<file path="src/rtl/seq_parser_stream_if.sv">
// Word-stream ingress and wide-record egress bundle for seq_parser_stream.
// The parser binds to the slave modport; the producer/consumer side uses master.
interface seq_parser_stream_if #(
  parameter int IN_W  = 32,
  parameter int OUT_W = 296,
  parameter int LEN_W = 4
);
  logic [IN_W-1:0]  dataIn;
  logic             dataIn_val;
  logic             dataIn_ready;
  logic             dataIn_last;
  logic [OUT_W-1:0] dataOut;
  logic [LEN_W-1:0] dataOut_len;
  logic             dataOut_val;
  logic             dataOut_ready;
  logic             packetLost;

  modport slave (
    input  dataIn, dataIn_val, dataIn_last, dataOut_ready,
    output dataIn_ready, dataOut, dataOut_len, dataOut_val, packetLost
  );

  modport master (
    output dataIn, dataIn_val, dataIn_last, dataOut_ready,
    input  dataIn_ready, dataOut, dataOut_len, dataOut_val, packetLost
  );
endinterface

</file>
<file path="src/rtl/seq_parser_stream.sv">
// Sync-checked packet assembler: packs payload words MSB-first into wide records queued in a FIFO.
// Optional PARSER_STATS_EN adds saturating stat_pkt_ok / stat_pkt_lost counters.
module seq_parser_stream #(
  parameter int              IN_W       = 32,
  parameter int              OUT_W      = 296,
  parameter int              DEPTH      = 2,
  parameter logic [IN_W-1:0] SYNC       = 32'hA5A55A5A,
  parameter int              STALL_MODE = 0
) (
  input  logic               clk,
  input  logic               reset,
`ifdef PARSER_STATS_EN
  output logic [15:0]        stat_pkt_ok,
  output logic [15:0]        stat_pkt_lost,
`endif
  seq_parser_stream_if.slave bus
);
  localparam int MAX_WORDS = (OUT_W + IN_W - 1) / IN_W;
  localparam int LEN_W     = $clog2(MAX_WORDS + 1);
  localparam int EXT_W     = MAX_WORDS * IN_W;
  localparam int ENT_W     = OUT_W + LEN_W;
  localparam int PTR_W     = (DEPTH > 1) ? $clog2(DEPTH) : 1;
  localparam int CNT_W     = $clog2(DEPTH + 1);

  localparam logic [LEN_W-1:0] MAX_CNT  = LEN_W'(MAX_WORDS);
  localparam logic [CNT_W-1:0] FULL_CNT = CNT_W'(DEPTH);
  localparam logic [PTR_W-1:0] LAST_PTR = PTR_W'(DEPTH - 1);

  typedef enum logic [1:0] {
    IDLE    = 2'd0,
    COLLECT = 2'd1,
    DISCARD = 2'd2,
    HOLD    = 2'd3
  } state_t;

  state_t             state_r;
  state_t             stateNext_s;
  logic [EXT_W-1:0]   asmExt_r;
  logic [EXT_W-1:0]   asmNext_s;
  logic [EXT_W-1:0]   wordExt_s;
  logic [LEN_W-1:0]   count_r;
  logic [LEN_W-1:0]   countNext_s;
  logic               packetLost_r;
  logic               lostNext_s;
  logic               push_s;
  logic               pop_s;
  logic               space_s;
  logic               beat_s;
  logic               isSync_s;
  logic               inReady_s;
  logic [ENT_W-1:0]   pushEntry_s;
  logic [ENT_W-1:0]   headEntry_s;
  logic [ENT_W-1:0]   mem_r [DEPTH];
  logic [PTR_W-1:0]   wrPtr_r;
  logic [PTR_W-1:0]   rdPtr_r;
  logic [CNT_W-1:0]   fifoCnt_r;
  logic               outVal_s;

  assign inReady_s = ~reset & (state_r != HOLD);
  assign beat_s    = bus.dataIn_val & inReady_s;
  assign isSync_s  = (bus.dataIn == SYNC);
  assign outVal_s  = (fifoCnt_r != {CNT_W{1'b0}});
  assign pop_s     = outVal_s & bus.dataOut_ready;
  // A pop in the same cycle frees the slot, so a full FIFO still accepts the push.
  assign space_s   = (fifoCnt_r != FULL_CNT) | pop_s;

  // The record is built in a slot-aligned buffer; the final partial slot keeps the word's upper bits.
  assign wordExt_s   = (EXT_W'(bus.dataIn) << (EXT_W - IN_W)) >> (int'(count_r) * IN_W);
  assign pushEntry_s = {asmNext_s[EXT_W-1 -: OUT_W], countNext_s};

  // Next-state, assembly and push/loss decisions.
  always_comb begin
    stateNext_s = state_r;
    asmNext_s   = asmExt_r;
    countNext_s = count_r;
    push_s      = 1'b0;
    lostNext_s  = 1'b0;
    case (state_r)
      IDLE: begin
        if (beat_s) begin
          if (isSync_s) begin
            asmNext_s   = {EXT_W{1'b0}};
            countNext_s = {LEN_W{1'b0}};
            if (bus.dataIn_last) begin
              lostNext_s = 1'b1;
            end else begin
              stateNext_s = COLLECT;
            end
          end else begin
            if (bus.dataIn_last) begin
              lostNext_s = 1'b1;
            end else begin
              stateNext_s = DISCARD;
            end
          end
        end else begin
          stateNext_s = IDLE;
        end
      end
      COLLECT: begin
        if (beat_s) begin
          if (count_r == MAX_CNT) begin
            if (bus.dataIn_last) begin
              lostNext_s  = 1'b1;
              stateNext_s = IDLE;
            end else begin
              stateNext_s = DISCARD;
            end
          end else begin
            asmNext_s   = asmExt_r | wordExt_s;
            countNext_s = count_r + LEN_W'(1'b1);
            if (bus.dataIn_last) begin
              if (space_s) begin
                push_s      = 1'b1;
                stateNext_s = IDLE;
              end else if (STALL_MODE != 0) begin
                stateNext_s = HOLD;
              end else begin
                lostNext_s  = 1'b1;
                stateNext_s = IDLE;
              end
            end else begin
              stateNext_s = COLLECT;
            end
          end
        end else begin
          stateNext_s = COLLECT;
        end
      end
      DISCARD: begin
        if (beat_s && bus.dataIn_last) begin
          lostNext_s  = 1'b1;
          stateNext_s = IDLE;
        end else begin
          stateNext_s = DISCARD;
        end
      end
      HOLD: begin
        if (space_s) begin
          push_s      = 1'b1;
          stateNext_s = IDLE;
        end else begin
          stateNext_s = HOLD;
        end
      end
      default: begin
        stateNext_s = IDLE;
      end
    endcase
  end

  // Parser state, assembly buffer and loss pulse.
  always_ff @(posedge clk) begin
    if (reset) begin
      state_r      <= IDLE;
      asmExt_r     <= {EXT_W{1'b0}};
      count_r      <= {LEN_W{1'b0}};
      packetLost_r <= 1'b0;
    end else begin
      state_r      <= stateNext_s;
      asmExt_r     <= asmNext_s;
      count_r      <= countNext_s;
      packetLost_r <= lostNext_s;
    end
  end

  // FIFO pointers and occupancy.
  always_ff @(posedge clk) begin
    if (reset) begin
      wrPtr_r   <= {PTR_W{1'b0}};
      rdPtr_r   <= {PTR_W{1'b0}};
      fifoCnt_r <= {CNT_W{1'b0}};
    end else begin
      if (push_s) begin
        wrPtr_r <= (wrPtr_r == LAST_PTR) ? {PTR_W{1'b0}} : wrPtr_r + PTR_W'(1'b1);
      end
      if (pop_s) begin
        rdPtr_r <= (rdPtr_r == LAST_PTR) ? {PTR_W{1'b0}} : rdPtr_r + PTR_W'(1'b1);
      end
      case ({push_s, pop_s})
        2'b10:   fifoCnt_r <= fifoCnt_r + CNT_W'(1'b1);
        2'b01:   fifoCnt_r <= fifoCnt_r - CNT_W'(1'b1);
        default: fifoCnt_r <= fifoCnt_r;
      endcase
    end
  end

  // FIFO storage; stale entries are masked at the output by the occupancy count.
  always_ff @(posedge clk) begin
    if (push_s) begin
      mem_r[wrPtr_r] <= pushEntry_s;
    end
  end

  assign headEntry_s      = mem_r[rdPtr_r];
  assign bus.dataIn_ready = inReady_s;
  assign bus.dataOut_val  = outVal_s;
  assign bus.dataOut      = outVal_s ? headEntry_s[ENT_W-1 -: OUT_W] : {OUT_W{1'b0}};
  assign bus.dataOut_len  = outVal_s ? headEntry_s[LEN_W-1:0] : {LEN_W{1'b0}};
  assign bus.packetLost   = packetLost_r;

`ifdef PARSER_STATS_EN
  logic [15:0] statOk_r;
  logic [15:0] statLost_r;

  // Saturating delivered / lost packet counters.
  always_ff @(posedge clk) begin
    if (reset) begin
      statOk_r   <= 16'h0000;
      statLost_r <= 16'h0000;
    end else begin
      if (push_s && (statOk_r != 16'hFFFF)) begin
        statOk_r <= statOk_r + 16'h0001;
      end
      if (packetLost_r && (statLost_r != 16'hFFFF)) begin
        statLost_r <= statLost_r + 16'h0001;
      end
    end
  end

  assign stat_pkt_ok   = statOk_r;
  assign stat_pkt_lost = statLost_r;
`endif
endmodule
</file>
<file path="src/flat_wrapper.sv">
// flat-port wrapper written by rule: the top's interface ports become plain ports
module seq_parser_stream_flat 
#(
  parameter int              IN_W       = 32,
  parameter int              OUT_W      = 296,
  parameter int              DEPTH      = 2,
  parameter logic [IN_W-1:0] SYNC       = 32'hA5A55A5A,
  parameter int              STALL_MODE = 0
)
  (clk, reset, bus_dataIn, bus_dataIn_val, bus_dataIn_last, bus_dataOut_ready, bus_dataIn_ready, bus_dataOut, bus_dataOut_len, bus_dataOut_val, bus_packetLost);
  seq_parser_stream_if #(.IN_W(IN_W), .OUT_W(OUT_W)) bus_i ();
  input  logic clk;
  input  logic reset;
  input wire logic [$bits(bus_i.dataIn)-1:0] bus_dataIn;
  input wire logic [$bits(bus_i.dataIn_val)-1:0] bus_dataIn_val;
  input wire logic [$bits(bus_i.dataIn_last)-1:0] bus_dataIn_last;
  input wire logic [$bits(bus_i.dataOut_ready)-1:0] bus_dataOut_ready;
  output wire logic [$bits(bus_i.dataIn_ready)-1:0] bus_dataIn_ready;
  output wire logic [$bits(bus_i.dataOut)-1:0] bus_dataOut;
  output wire logic [$bits(bus_i.dataOut_len)-1:0] bus_dataOut_len;
  output wire logic [$bits(bus_i.dataOut_val)-1:0] bus_dataOut_val;
  output wire logic [$bits(bus_i.packetLost)-1:0] bus_packetLost;
  assign bus_i.dataIn = bus_dataIn;
  assign bus_i.dataIn_val = bus_dataIn_val;
  assign bus_i.dataIn_last = bus_dataIn_last;
  assign bus_i.dataOut_ready = bus_dataOut_ready;
  assign bus_dataIn_ready = bus_i.dataIn_ready;
  assign bus_dataOut = bus_i.dataOut;
  assign bus_dataOut_len = bus_i.dataOut_len;
  assign bus_dataOut_val = bus_i.dataOut_val;
  assign bus_packetLost = bus_i.packetLost;
  seq_parser_stream #(.IN_W(IN_W), .OUT_W(OUT_W), .DEPTH(DEPTH), .SYNC(SYNC), .STALL_MODE(STALL_MODE)) u_core (.clk(clk), .reset(reset), .bus(bus_i));
endmodule
</file>
<file path="config.mk">
export PLATFORM = asap7
export DESIGN_NAME = seq_parser_stream_flat
export DESIGN_NICKNAME = d
export VERILOG_FILES = /design/src/rtl/seq_parser_stream_if.sv /design/src/rtl/seq_parser_stream.sv /design/src/flat_wrapper.sv
export SDC_FILE = /design/constraint.sdc
export NUM_CORES = 1
export LEC_CHECK = 0
export ABC_AREA = 1
export BUFFER_PORTS_ARGS = -buffer_cell BUFx2_ASAP7_75t_R
export CAP_MARGIN = 30
export CORE_ASPECT_RATIO = 1.25
export CORE_MARGIN = 2
export CORE_UTILIZATION = 40
export CORNER = WC
export DETAILED_ROUTE_END_ITERATION = 8
export SKIP_CTS_REPAIR_TIMING = 1
export SLEW_MARGIN = 25
export SYNTH_ARGS = -nofsm -noshare
export SYNTH_HDL_FRONTEND = slang
export SYNTH_SLANG_ARGS = --single-unit
</file>
<file path="constraint.sdc">
# times in ps, capacitances in fF
create_clock -name clk -period 590 [get_ports clk]
set_input_delay 118 -clock clk [delete_from_list [all_inputs] [get_ports clk]]
set_output_delay 118 -clock clk [all_outputs]
set_load 2 [all_outputs]
</file>
<file path="asap7_excerpts/config.mk">
# From asap7/config.mk (excerpt)
# A value set with ?= is a default, which the design's own settings replace.
export DONT_USE_CELLS          = *x1p*_ASAP7* *xp*_ASAP7*
export DONT_USE_CELLS          += SDF* ICG*
export PLACE_DENSITY ?= 0.60
export MIN_ROUTING_LAYER       ?= M2
export MIN_CLK_ROUTING_LAYER   ?= M4
export MAX_ROUTING_LAYER       ?= M7
</file>
<file path="asap7_excerpts/tech.lef">
# From asap7/lef/asap7_tech_1x_201209.lef (excerpt)
LAYER M2
  TYPE ROUTING ;
  DIRECTION HORIZONTAL ;
  WIDTH 0.018 ;
  PITCH 0.045 0.036 ;
END M2
LAYER M3
  TYPE ROUTING ;
  DIRECTION VERTICAL ;
  PITCH 0.036 ;
  WIDTH 0.018 ;
END M3
LAYER M4
  TYPE ROUTING ;
  DIRECTION HORIZONTAL ;
  PITCH 0.048 ;
  WIDTH 0.024 ;
END M4
LAYER M5
  TYPE ROUTING ;
  DIRECTION VERTICAL ;
  PITCH 0.048 ;
  WIDTH 0.024 ;
END M5
LAYER M6
  TYPE ROUTING ;
  DIRECTION HORIZONTAL ;
  PITCH 0.064 ;
  WIDTH 0.032 ;
END M6
LAYER M7
  TYPE ROUTING ;
  DIRECTION VERTICAL ;
  PITCH 0.064 ;
  WIDTH 0.032 ;
  TYPE ROUTING ;
  DIRECTION VERTICAL ;
END M7
# From asap7/lef/asap7sc7p5t_28_R_1x_220121a.lef (excerpt)
SITE asap7sc7p5t
  CLASS CORE ;
  SIZE 0.054 BY 0.270 ;
END asap7sc7p5t
</file>
<file path="asap7_excerpts/setRC.tcl">
# From asap7/setRC.tcl (excerpt)
# kohm/um and fF/um, for estimates until the routed wires are extracted.
set_layer_rc -layer M2 -resistance 4.62311E-02 -capacitance 1.84542E-01
set_layer_rc -layer M3 -resistance 3.63251E-02 -capacitance 1.53955E-01
set_layer_rc -layer M4 -resistance 2.03083E-02 -capacitance 1.89434E-01
set_layer_rc -layer M5 -resistance 1.93005E-02 -capacitance 1.71593E-01
set_layer_rc -layer M6 -resistance 1.18619E-02 -capacitance 1.76146E-01
set_layer_rc -layer M7 -resistance 1.25311E-02 -capacitance 1.47030E-01
set_wire_rc -signal -resistance 3.23151E-02 -capacitance 1.73323E-01
set_wire_rc -clock -resistance 5.13971E-02 -capacitance 1.44549E-01
</file>
<file path="asap7_excerpts/cells.lib">
/* Parts of the Liberty data used for synthesis and timing (excerpt, values as in the source). It
   holds, for a selection of cell families, the type with the most instances after synthesis (run
   1). It also covers part of the worst setup path after layout (run 1). Some of that path's arcs
   have their delay table, with only the index points near the path's slews and loads. Of an arc's
   conditions, only those that set its delay on the path are kept. Further tables are examples, with
   their first few index points only. Units and nominal conditions, the same in each file, are given
   once. Everything else is left out. */
/* asap7/lib/NLDM/asap7sc7p5t_AO_RVT_SS_nldm_211120.lib.gz */
library (asap7sc7p5t_AO_RVT_SS_nldm_211120) {
  delay_model : table_lookup;
  capacitive_load_unit (1,ff);
  leakage_power_unit : "1pW";
  time_unit : "1ps";
  voltage_unit : "1V";
  nom_temperature : 100;
  nom_voltage : 0.63;
  operating_conditions (PVT_0P63V_100C) {
    process : 1;
    temperature : 100;
    voltage : 0.63;
  }
  cell (AOI21x1_ASAP7_75t_R) {
    area : 0.11664;
    leakage_power () {
      value : 1808.77;
    }
    pin (Y) {
      direction : output;
      function : "(!A1 * !B) + (!A2 * !B)";
    }
    pin (A1) {
      direction : input;
      capacitance : 1.02945;
      rise_capacitance : 1.02081;
      fall_capacitance : 1.02945;
    }
    pin (A2) {
      direction : input;
      capacitance : 0.885352;
      rise_capacitance : 0.885352;
      fall_capacitance : 0.883103;
    }
    pin (B) {
      direction : input;
      capacitance : 1.06635;
      rise_capacitance : 1.06635;
      fall_capacitance : 1.06424;
    }
  }
}
/* asap7/lib/NLDM/asap7sc7p5t_INVBUF_RVT_SS_nldm_220122.lib.gz */
library (asap7sc7p5t_INVBUF_RVT_SS_nldm_211120) {
  lu_table_template (delay_template_7x7_x1) {
    variable_1 : input_net_transition;
    variable_2 : total_output_net_capacitance;
  }
  cell (BUFx12f_ASAP7_75t_R) {
    area : 0.26244;
    pin (Y) {
      direction : output;
      function : "A";
      timing () {
        related_pin : "A";
        timing_sense : positive_unate;
        timing_type : combinational;
        cell_fall (delay_template_7x7_x1) {
          index_1 ("10, 20, 40, 80");
          index_2 ("5.76, 11.52, 23.04, 46.08, 92.16");
          values ( \
            "25.4986, 28.969, 34.8363, 45.0602, 64.4995", \
            "29.0593, 32.5401, 38.3437, 48.5893, 68.0338", \
            "35.9052, 39.4659, 45.3064, 55.5714, 74.96", \
            "45.8674, 49.6192, 55.7432, 66.1975, 85.6424" \
          );
        }
      }
    }
    pin (A) {
      direction : input;
      capacitance : 2.17579;
      rise_capacitance : 2.17579;
      fall_capacitance : 2.17482;
    }
  }
  cell (BUFx2_ASAP7_75t_R) {
    area : 0.0729;
    leakage_power () {
      value : 1885.9;
    }
    pin (Y) {
      direction : output;
      function : "A";
    }
    pin (A) {
      direction : input;
      capacitance : 0.5065;
      rise_capacitance : 0.5065;
      fall_capacitance : 0.506375;
    }
  }
}
/* asap7/lib/NLDM/asap7sc7p5t_OA_RVT_SS_nldm_211120.lib.gz */
library (asap7sc7p5t_OA_RVT_SS_nldm_211120) {
  lu_table_template (delay_template_7x7_x1) {
    variable_1 : input_net_transition;
    variable_2 : total_output_net_capacitance;
  }
  cell (OA211x2_ASAP7_75t_R) {
    area : 0.11664;
    pin (Y) {
      direction : output;
      function : "(A1 * B * C) + (A2 * B * C)";
      timing () {
        related_pin : "C";
        timing_sense : positive_unate;
        timing_type : combinational;
        when : "(A1 * !A2 * B)";
        cell_rise (delay_template_7x7_x1) {
          index_1 ("20, 40, 80");
          index_2 ("2.88, 5.76");
          values ( \
            "49.4566, 60.3908", \
            "53.3155, 64.2314", \
            "60.1713, 71.2029" \
          );
        }
      }
    }
    pin (A1) {
      direction : input;
      capacitance : 0.452518;
      rise_capacitance : 0.450054;
      fall_capacitance : 0.452518;
    }
    pin (A2) {
      direction : input;
      capacitance : 0.481403;
      rise_capacitance : 0.481403;
      fall_capacitance : 0.480953;
    }
    pin (B) {
      direction : input;
      capacitance : 0.364942;
      rise_capacitance : 0.364942;
      fall_capacitance : 0.359935;
    }
    pin (C) {
      direction : input;
      capacitance : 0.375156;
      rise_capacitance : 0.375156;
      fall_capacitance : 0.368269;
    }
  }
}
/* asap7/lib/NLDM/asap7sc7p5t_SEQ_RVT_SS_nldm_220123.lib */
library (asap7sc7p5t_SEQ_RVT_SS_nldm_220123) {
  lu_table_template (delay_template_7x7) {
    variable_1 : input_net_transition;
    variable_2 : total_output_net_capacitance;
  }
  power_lut_template (passive_power_template_7x1) {
    variable_1 : input_transition_time;
  }
  cell (DFFHQNx1_ASAP7_75t_R) {
    area : 0.2916;
    leakage_power () {
      value : 3148.24;
    }
    pin (QN) {
      direction : output;
      function : "IQN";
    }
    pin (CLK) {
      direction : input;
      capacitance : 0.446638;
      rise_capacitance : 0.446567;
      fall_capacitance : 0.446638;
      internal_power () {
        when : "(!D * !QN)";
        fall_power (passive_power_template_7x1) {
          index_1 ("5, 10");
          values ( \
            "0.451302, 0.449199" \
          );
        }
      }
    }
    pin (D) {
      direction : input;
      capacitance : 0.524726;
      rise_capacitance : 0.524726;
      fall_capacitance : 0.518657;
    }
    ff (IQN,IQNN) {
      clocked_on : "CLK";
      next_state : "!D";
    }
  }
  cell (DFFHQNx3_ASAP7_75t_R) {
    area : 0.32076;
    pin (QN) {
      direction : output;
      function : "IQN";
      timing () {
        related_pin : "CLK";
        timing_sense : non_unate;
        timing_type : rising_edge;
        cell_fall (delay_template_7x7) {
          index_1 ("20, 40");
          index_2 ("2.88, 5.76");
          values ( \
            "114.678, 127.128", \
            "121.628, 134.066" \
          );
        }
      }
    }
    pin (CLK) {
      direction : input;
      capacitance : 0.447474;
      rise_capacitance : 0.447474;
      fall_capacitance : 0.446853;
    }
    pin (D) {
      direction : input;
      capacitance : 0.52504;
      rise_capacitance : 0.52504;
      fall_capacitance : 0.518945;
    }
    ff (IQN,IQNN) {
      clocked_on : "CLK";
      next_state : "!D";
    }
  }
}
/* asap7/lib/NLDM/asap7sc7p5t_SIMPLE_RVT_SS_nldm_211120.lib.gz */
library (asap7sc7p5t_SIMPLE_RVT_SS_nldm_211120) {
  lu_table_template (delay_template_7x7_x1) {
    variable_1 : input_net_transition;
    variable_2 : total_output_net_capacitance;
  }
  cell (AND2x2_ASAP7_75t_R) {
    area : 0.08748;
    leakage_power () {
      value : 2258.46;
    }
    pin (Y) {
      direction : output;
      function : "(A * B)";
    }
    pin (A) {
      direction : input;
      capacitance : 0.447496;
      rise_capacitance : 0.447496;
      fall_capacitance : 0.437154;
    }
    pin (B) {
      direction : input;
      capacitance : 0.490388;
      rise_capacitance : 0.489888;
      fall_capacitance : 0.490388;
    }
  }
  cell (NAND2x1_ASAP7_75t_R) {
    area : 0.08748;
    leakage_power () {
      value : 1019.9;
    }
    pin (Y) {
      direction : output;
      function : "(!A) + (!B)";
      timing () {
        related_pin : "B";
        timing_sense : negative_unate;
        timing_type : combinational;
        cell_rise (delay_template_7x7_x1) {
          index_1 ("10, 20");
          index_2 ("0.72, 1.44");
          values ( \
            "13.9611, 18.9133", \
            "17.548, 22.3197" \
          );
        }
      }
    }
    pin (A) {
      direction : input;
      capacitance : 0.924899;
      rise_capacitance : 0.924899;
      fall_capacitance : 0.89242;
    }
    pin (B) {
      direction : input;
      capacitance : 0.924444;
      rise_capacitance : 0.924352;
      fall_capacitance : 0.924444;
    }
  }
}
</file>
### The excerpt's cells in the synthesized netlist (run 1)

Cells by type:

| cell | number | total area (sq um) |
|---|---|---|
| DFFHQNx1 | 908 | 264.773 |
| NAND2x1 | 742 | 64.910 |
| AND2x2 | 617 | 53.975 |
| AOI21x1 | 608 | 70.917 |
| BUFx2 | 586 | 42.719 |
| OA211x2 | 300 | 34.992 |
| types not in the excerpt (20) | 1,257 | 102.891 |
| total | 5,018 | 635.178 |

### Worst setup path after layout (run 1), arc by arc

Loads are pin plus wire capacitance. Wire resistance can move a delay away from a plain table lookup.

| launch | value |
|---|---|
| kind | flip-flop to output port |
| clock arrival at the launching flip-flop | 129.0 ps |

Arc by arc:

| cell | pins | edge in and out | input wire delay (ps) | input slew (ps) | load capacitance (fF) | arc delay (ps) | arrival at the output (ps) |
|---|---|---|---|---|---|---|---|
| DFFHQNx3 | CLK->QN | rise->fall | 0.0 | 22.6 | 3.39 | 117.7 | 246.7 |
| BUFx12f | A->Y | fall->fall | 0.2 | 54.3 | 23.64 | 45.0 | 292.0 |
| BUFx12f | A->Y | fall->fall | 4.8 | 35.2 | 4.03 | 32.9 | 329.6 |
| BUFx12f | A->Y | fall->fall | 1.7 | 13.0 | 13.25 | 30.5 | 361.8 |
| BUFx12f | A->Y | fall->fall | 0.9 | 20.3 | 8.85 | 30.2 | 392.9 |
| NAND2x1 | B->Y | fall->rise | 2.7 | 18.7 | 0.47 | 15.4 | 411.0 |
| OA211x2 | C->Y | rise->rise | 0.0 | 24.3 | 3.12 | 50.8 | 461.9 |
| BUFx6f | A->Y | rise->rise | 1.1 | 34.8 | 2.28 | 30.1 | 493.2 |

| at the end point | value |
|---|---|
| arrival time | 493.4 ps |
| required time | 472.0 ps |
| path slack | -21.4 ps |

==> results_dict.tcl, run 1 <==
set metrics [dict create \
    place.port_buffers 339 \
    numCtsBuffers 50 \
    track_usage_pct 9.39 \
    clock_sinks 908 \
    gp_congestion 0.582 \
    layout-drive-gt1-share_pct 32.4 \
    power_mw 2.78 \
    m4_length_um 1450 \
    num_vias 41000 \
    skew_ps 14.0 \
    min_path_type "in -> reg" \
    required_ps 472 \
    yosysTopAreaCellShare_pct 41.7 \
    violations "negative setup slack" \
    antenna_cells 0 \
    syn_area_um2 635 \
    cp-start-kind "register" \
    maxSlewHeadroom_pct 35.1 \
    start_util_pct 40.3 \
    fp.dieW_um 39.6 \
    final_cells 5453 \
    crit_chain "BUFx12f, BUFx12f, BUFx12f, BUFx12f, NAND2x1, OA211x2, BUFx6f" \
    cp_common_cell "BUFx12f" \
    cap_viol_max_count 0 \
    syn_area_per_cell_um2 0.127 \
    yosysTopAreaCell "DFFHQNx1" \
    slew_viol_final 0 \
    dp.cells 5289 \
    htreeDepth 2 \
    dp_hpwl_um 11300 \
    boundaryPins 340 \
    drc 0 \
    grt_pass1_wl_um 22500 \
    clockBufferDepth 3 \
    wl_m3_um 8000 \
    cp_slowest_cell "DFFHQNx3" \
    max_slew.worst_pin.slew_ps 208 \
    netlist_top_cells_area "DFFHQNx1 (42%), AOI21x1 (11%), NAND2x1 (10%)" \
    setup_viol_count_final 237 \
    critPathCaptureType "output pin" \
    grt_setup_unrepaired "true" \
    fill_cells 7748 \
    wl_m2_um 6650 \
    holdWs_ps 48.8 \
    multi_input_area_um2 302 \
    drt_iter0_drc 812 \
    worst-r2r-setup-slack_ps 26 \
    slowest_delay_ps 118 \
    grt_pass1_vias 35500 \
    dieArea_um2 1920 \
    grt_max_degree 64 \
    routed_via_density 7.52 \
    regArea_um2 265 \
    area_growth_pct 9.54 \
    coreArea_um2 1580 \
    path_clk_slew_ps 23 \
    synth_fp_nets 5055 \
    period_needed_ps 611 \
    rows 164 \
    worst_ep_arrival_time_ps 493 \
    crit_type "reg -> out" \
    detail-route-antenna-nets 0 \
    ys_seq_elements 908 \
    final_hold_viol_count 0 \
    setup_tns_ps -1896 \
    ys_seq_area_share_pct 41.7 \
    period_share_pct 104 \
    fmax_mhz 1640 \
    power.density_nw_per_um2 4000 \
    dr.pass1.iters 6 \
    wirelength_um 16400 \
    detail_route.wl_per_cell_um 3.01 \
    synth_cell_type_count 26 \
    gr-total-overflow 0 \
    postSynthCellCount 5018 \
    cp_max_fo 9 \
    cts_tree "done" \
    clock_latency_ps 129 \
    setup_ws_ps -21.4 \
    status "complete, but fails checks" \
    ys_warn_count 1 \
    irDropWorstVdd_mv 2.49 \
    leakage_nw 11100 \
    fin_nets 5040 \
    cts_root_buffer "BUFx16f" \
    die_h_um 48.6 \
]
==> kinds of logic (layout without fill, tap and decap cells) <==
| family | count (synthesis) | after routing | synth area share [%] |
|---|---|---|---|
| AOI/OAI and AO/OA | 1225 | 1225 | 22.3 |
| buffers and inverters | 1070 | 1094 | 10.9 |
| DFF | 908 | 908 | 41.7 |
| and+or+nand+nor | 1815 | 1815 | 25.2 |
==> final timing paths <==
kind	start	to	depth (start not counted)
worst max-delay path	register	bus_dataOut[250]	7
worst min-delay path	bus_dataIn_last	u_core.state_r[0]	4
worst max register to register	u_core.state_r[1]	u_core.mem_r[0][252]	9
worst min register to register	u_core.mem_r[1][220]	u_core.mem_r[1][220]	2
==> metal layers <==
layer / vias up / global-route usage, % / share of wire, %
M2: 23300 / 22.4 / 41
M3: 1866 / 19.1 / 49
M7: - / 0 / 0
M4: 229 / 2.74 / 8.9
M6: 0 / 0 / 0
M1: 15600 / - / -
M5: 0 / 1.25 / 1.8
==> worst max-delay path: cells and delay by family, from the launching register on <==
kind            cells  cell delay [ps]
compound gates      1               51
flops               1              118
buf+inv             5              169
simple gates        1               15
==> sequential cells by signal, indices dropped and copies added, names as in the netlist, named ones only <==
name and cells:
u_core.bus.packetLost 1, u_core.state_r 2, u_core.rdPtr_r 1, u_core.asmExt_r 296, u_core.mem_r 600, u_core.fifoCnt_r 2, u_core.wrPtr_r 1, u_core.count_r 4
==> synth_stat cells <==
library cell,number
DFFHQNx1,908
NAND2x1,742
AND2x2,617
AOI21x1,608
BUFx2,586
INVx1,404
NOR2x1,370
OA211x2,300
OAI21x1,261
OR3x1,54
AO21x1,48
BUFx3,40
BUFx6f,21
AND3x1,15
BUFx4f,15
NAND3x1,9
OA21x2,6
INVx2,3
NOR2x2,3
NOR3x1,2
AO32x1,1
AOI22x1,1
INVx3,1
NAND2x2,1
NOR3x2,1
OR4x1,1
==> per-stage QoR <==
stage                     setup slack [ps]  utilization, %  instance area [um2]
after global placement                22.9            40.7                  642
after CTS                            -63.5            42.5                  670
after detailed placement              18.0            40.8                  643
after global routing                 -39.5            44.2                  696
after floorplan                       57.9               -                  635
final                                -21.4            44.2                  696
==> area by class of cell <==
cell class,instances,share of cell area [%]
clock buffer,80,3.72
inverter,408,2.62
timing repair buffer,594,10.2
clock inverter,11,0.281
multi-input combinational,3040,43.4
timing repair inverter,1,0.0126
tap,411,1.72
sequential,908,38.1
==> cells in the final DEF (no fill, tap or decap), types with 60 or more instances in the layout <==
| cell | count |
|---|---|
| OAI21x1 | 261 |
| BUFx6f | 144 |
| DFFHQNx1 | 905 |
| BUFx2 | 304 |
| NOR2x1 | 370 |
| OA211x2 | 300 |
| BUFx12f | 60 |
| INVx1 | 400 |
| AND2x2 | 616 |
| NAND2x1 | 734 |
| AOI21x1 | 608 |
==> power by group <==
part	total, mW	leakage [nW]	switching (mW)	internal, mW
clock network	1.29	593	0.520	0.773
logic	0.0510	7720	0.0339	0.00939
registers	1.44	2780	0.000323	1.43
(Power assumes the default switching activity.)
==> run 2: changes to the inputs <==
==> constraint.sdc (replaced) <==
# times in ps, capacitances in fF
create_clock -name clk -period 730 [get_ports clk]
set_input_delay 146 -clock clk [delete_from_list [all_inputs] [get_ports clk]]
set_output_delay 146 -clock clk [all_outputs]
set_load 2 [all_outputs]
==> run 2 against run 1 <==
Net effect:
- worst setup slack better by 39 ps
- die area is the same
- the run now ends clean
- hold slack improved by 13 ps
- largest cell class unchanged
==> results_dict.tcl, run 2 (synthesis gave the netlist of run 1 again) <==
set metrics [dict create \
    gr-total-overflow 0 \
    dr.pass1.iters 4 \
    reg2reg_from "u_core.state_r[1]" \
    dp_hpwl_um 10900 \
    drc 0 \
    irDropWorstVdd_mv 2.13 \
    grt_setup_unrepaired "false" \
    rows 164 \
    slowest_delay_ps 159 \
    drt_iter0_drc 623 \
    worst-r2r-setup-slack_ps 50 \
    worst_ep_arrival_time_ps 567 \
    min_path_type "in -> reg" \
    reg2reg_to "u_core.mem_r[0][255]" \
    path_clk_slew_ps 23 \
    critPathCaptureType "output pin" \
    final_common_cell "DFFHQNx1" \
    min_to "u_core.asmExt_r[112]" \
    crit_type "reg -> out" \
    cts_root_buffer "BUFx16f" \
    boundaryPins 340 \
    antenna_cells 0 \
    fmax_mhz 1400 \
    maxSlewHeadroom_pct 24.6 \
    detail_route.wl_per_cell_um 2.90 \
    detail-route-antenna-nets 0 \
    ff2ff_path_depth 10 \
    grt_max_degree 100 \
    routed_via_density 7.43 \
    fin_nets 4909 \
    htreeDepth 2 \
    place.port_buffers 339 \
    period_share_pct 97.6 \
    cp-start-kind "register" \
    coreArea_um2 1580 \
    required_ps 584 \
    grt_pass1_vias 35000 \
    period_needed_ps 713 \
    slew_viol_final 0 \
    leakage_nw 9880 \
    mostFrequentLayoutCells "DFFHQNx1 (905), NAND2x1 (742), AND2x2 (617)" \
    num_vias 39500 \
    clock_sinks 908 \
    cts_tree "done" \
    fin_util_pct 42.2 \
    dieArea_um2 1920 \
    area_growth_pct 4.64 \
    crit_chain "BUFx6f, BUFx6f, OA211x2, BUFx2" \
    gp_congestion 0.563 \
    power_mw 2.25 \
    clockBufferDepth 3 \
    track_usage_pct 9.30 \
    grt_pass1_wl_um 22300 \
    cp_max_fo 44 \
    skew_ps 15.5 \
    fill_cells 8004 \
    cap_viol_max_count 0 \
    status "completed" \
    largest_register_ffs 600 \
    setup_tns_ps 0 \
    top_register "u_core.mem_r" \
    cp_common_cell "BUFx6f" \
    wirelength_um 15400 \
    max_slew.worst_pin.slew_ps 241 \
    layout-drive-gt1-share_pct 30.4 \
    die_h_um 48.6 \
    setup_viol_count_final 0 \
    hp-start "reset" \
    holdPathStages 2 \
    start_util_pct 40.3 \
    numCtsBuffers 50 \
    fp.dieW_um 39.6 \
    power.density_nw_per_um2 3390 \
    final_hold_viol_count 0 \
    clock_latency_ps 129 \
    cp_slowest_cell "DFFHQNx3" \
    top_regs "u_core.mem_r: 600 flops, u_core.asmExt_r: 296 flops, u_core.count_r: 4 flops" \
]
## run 2: changes by cell type in the layout (fill, tap and decap cells not counted), moves of 2 or more
| cell | change |
|---|---|
| NAND2x1 | +8 |
| NAND2x2 | -8 |
| BUFx12f | -54 |
| BUFx4 | -5 |
| BUFx2 | +71 |
| BUFx6f | -98 |
| BUFx3 | -28 |
| BUFx4f | -5 |
| BUFx16f | -10 |
| INVx5 | -2 |
## run 2: how the worst max path moves through the flow
stage                                 endpoint  slack, ps
final                          bus_dataOut[62]         17
after global routing           bus_dataOut[64]          2
after CTS                     bus_dataOut[178]        -20
after detailed placement  u_core.mem_r[0][108]         47
after global placement    u_core.mem_r[0][256]         50
after floorplan           u_core.mem_r[0][100]        184
## run 2: routing by layer
layer	vias up	wire, um	GRT usage (%)
M5	0	286	1.25
M2	22300	6270	21.9
M7	-	0	0
M4	221	1350	2.85
M6	0	0	0
M1	15300	-	-
M3	1662	7500	19.0
## run 2: cell type report
| class | instances | area, um2 | area share [%] |
|---|---|---|---|
| clock buffer | 83 | 26.8 | 4.03 |
| clock inverter | 5 | 0.831 | 0.125 |
| inverter | 408 | 18.2 | 2.74 |
| multi-input combinational | 3040 | 302 | 45.4 |
| sequential | 908 | 265 | 39.8 |
| tap | 411 | 12.0 | 1.80 |
| timing repair buffer | 464 | 40.4 | 6.08 |
## run 2: through the flow
| step | instance area [um2] | cells | hold slack [ps] | worst slack, ps |
|---|---|---|---|---|
| finish | 665 | 5319 | 62.2 | 17.3 |
| global route | 665 | 5319 | 54.6 | 1.92 |
| CTS | 662 | 5310 | 46.9 | -19.6 |
| detailed placement | 635 | 5222 | 97.0 | 47.2 |
| global placement | 634 | 5220 | 96.3 | 49.6 |
| floorplan | 635 | 5018 | 95.3 | 184 |
## run 2: power breakdown
group          internal [mW]  switching, mW
combinational        0.00660         0.0267
clock                  0.640          0.411
sequential              1.16       0.000234
## run 2: critical path, delay by kind of cell, from the launching register on
kind / cells / cell delay, ps
DFF: 1 / 159
buffers and inverters: 3 / 156
AOI/OAI and AO/OA: 1 / 79
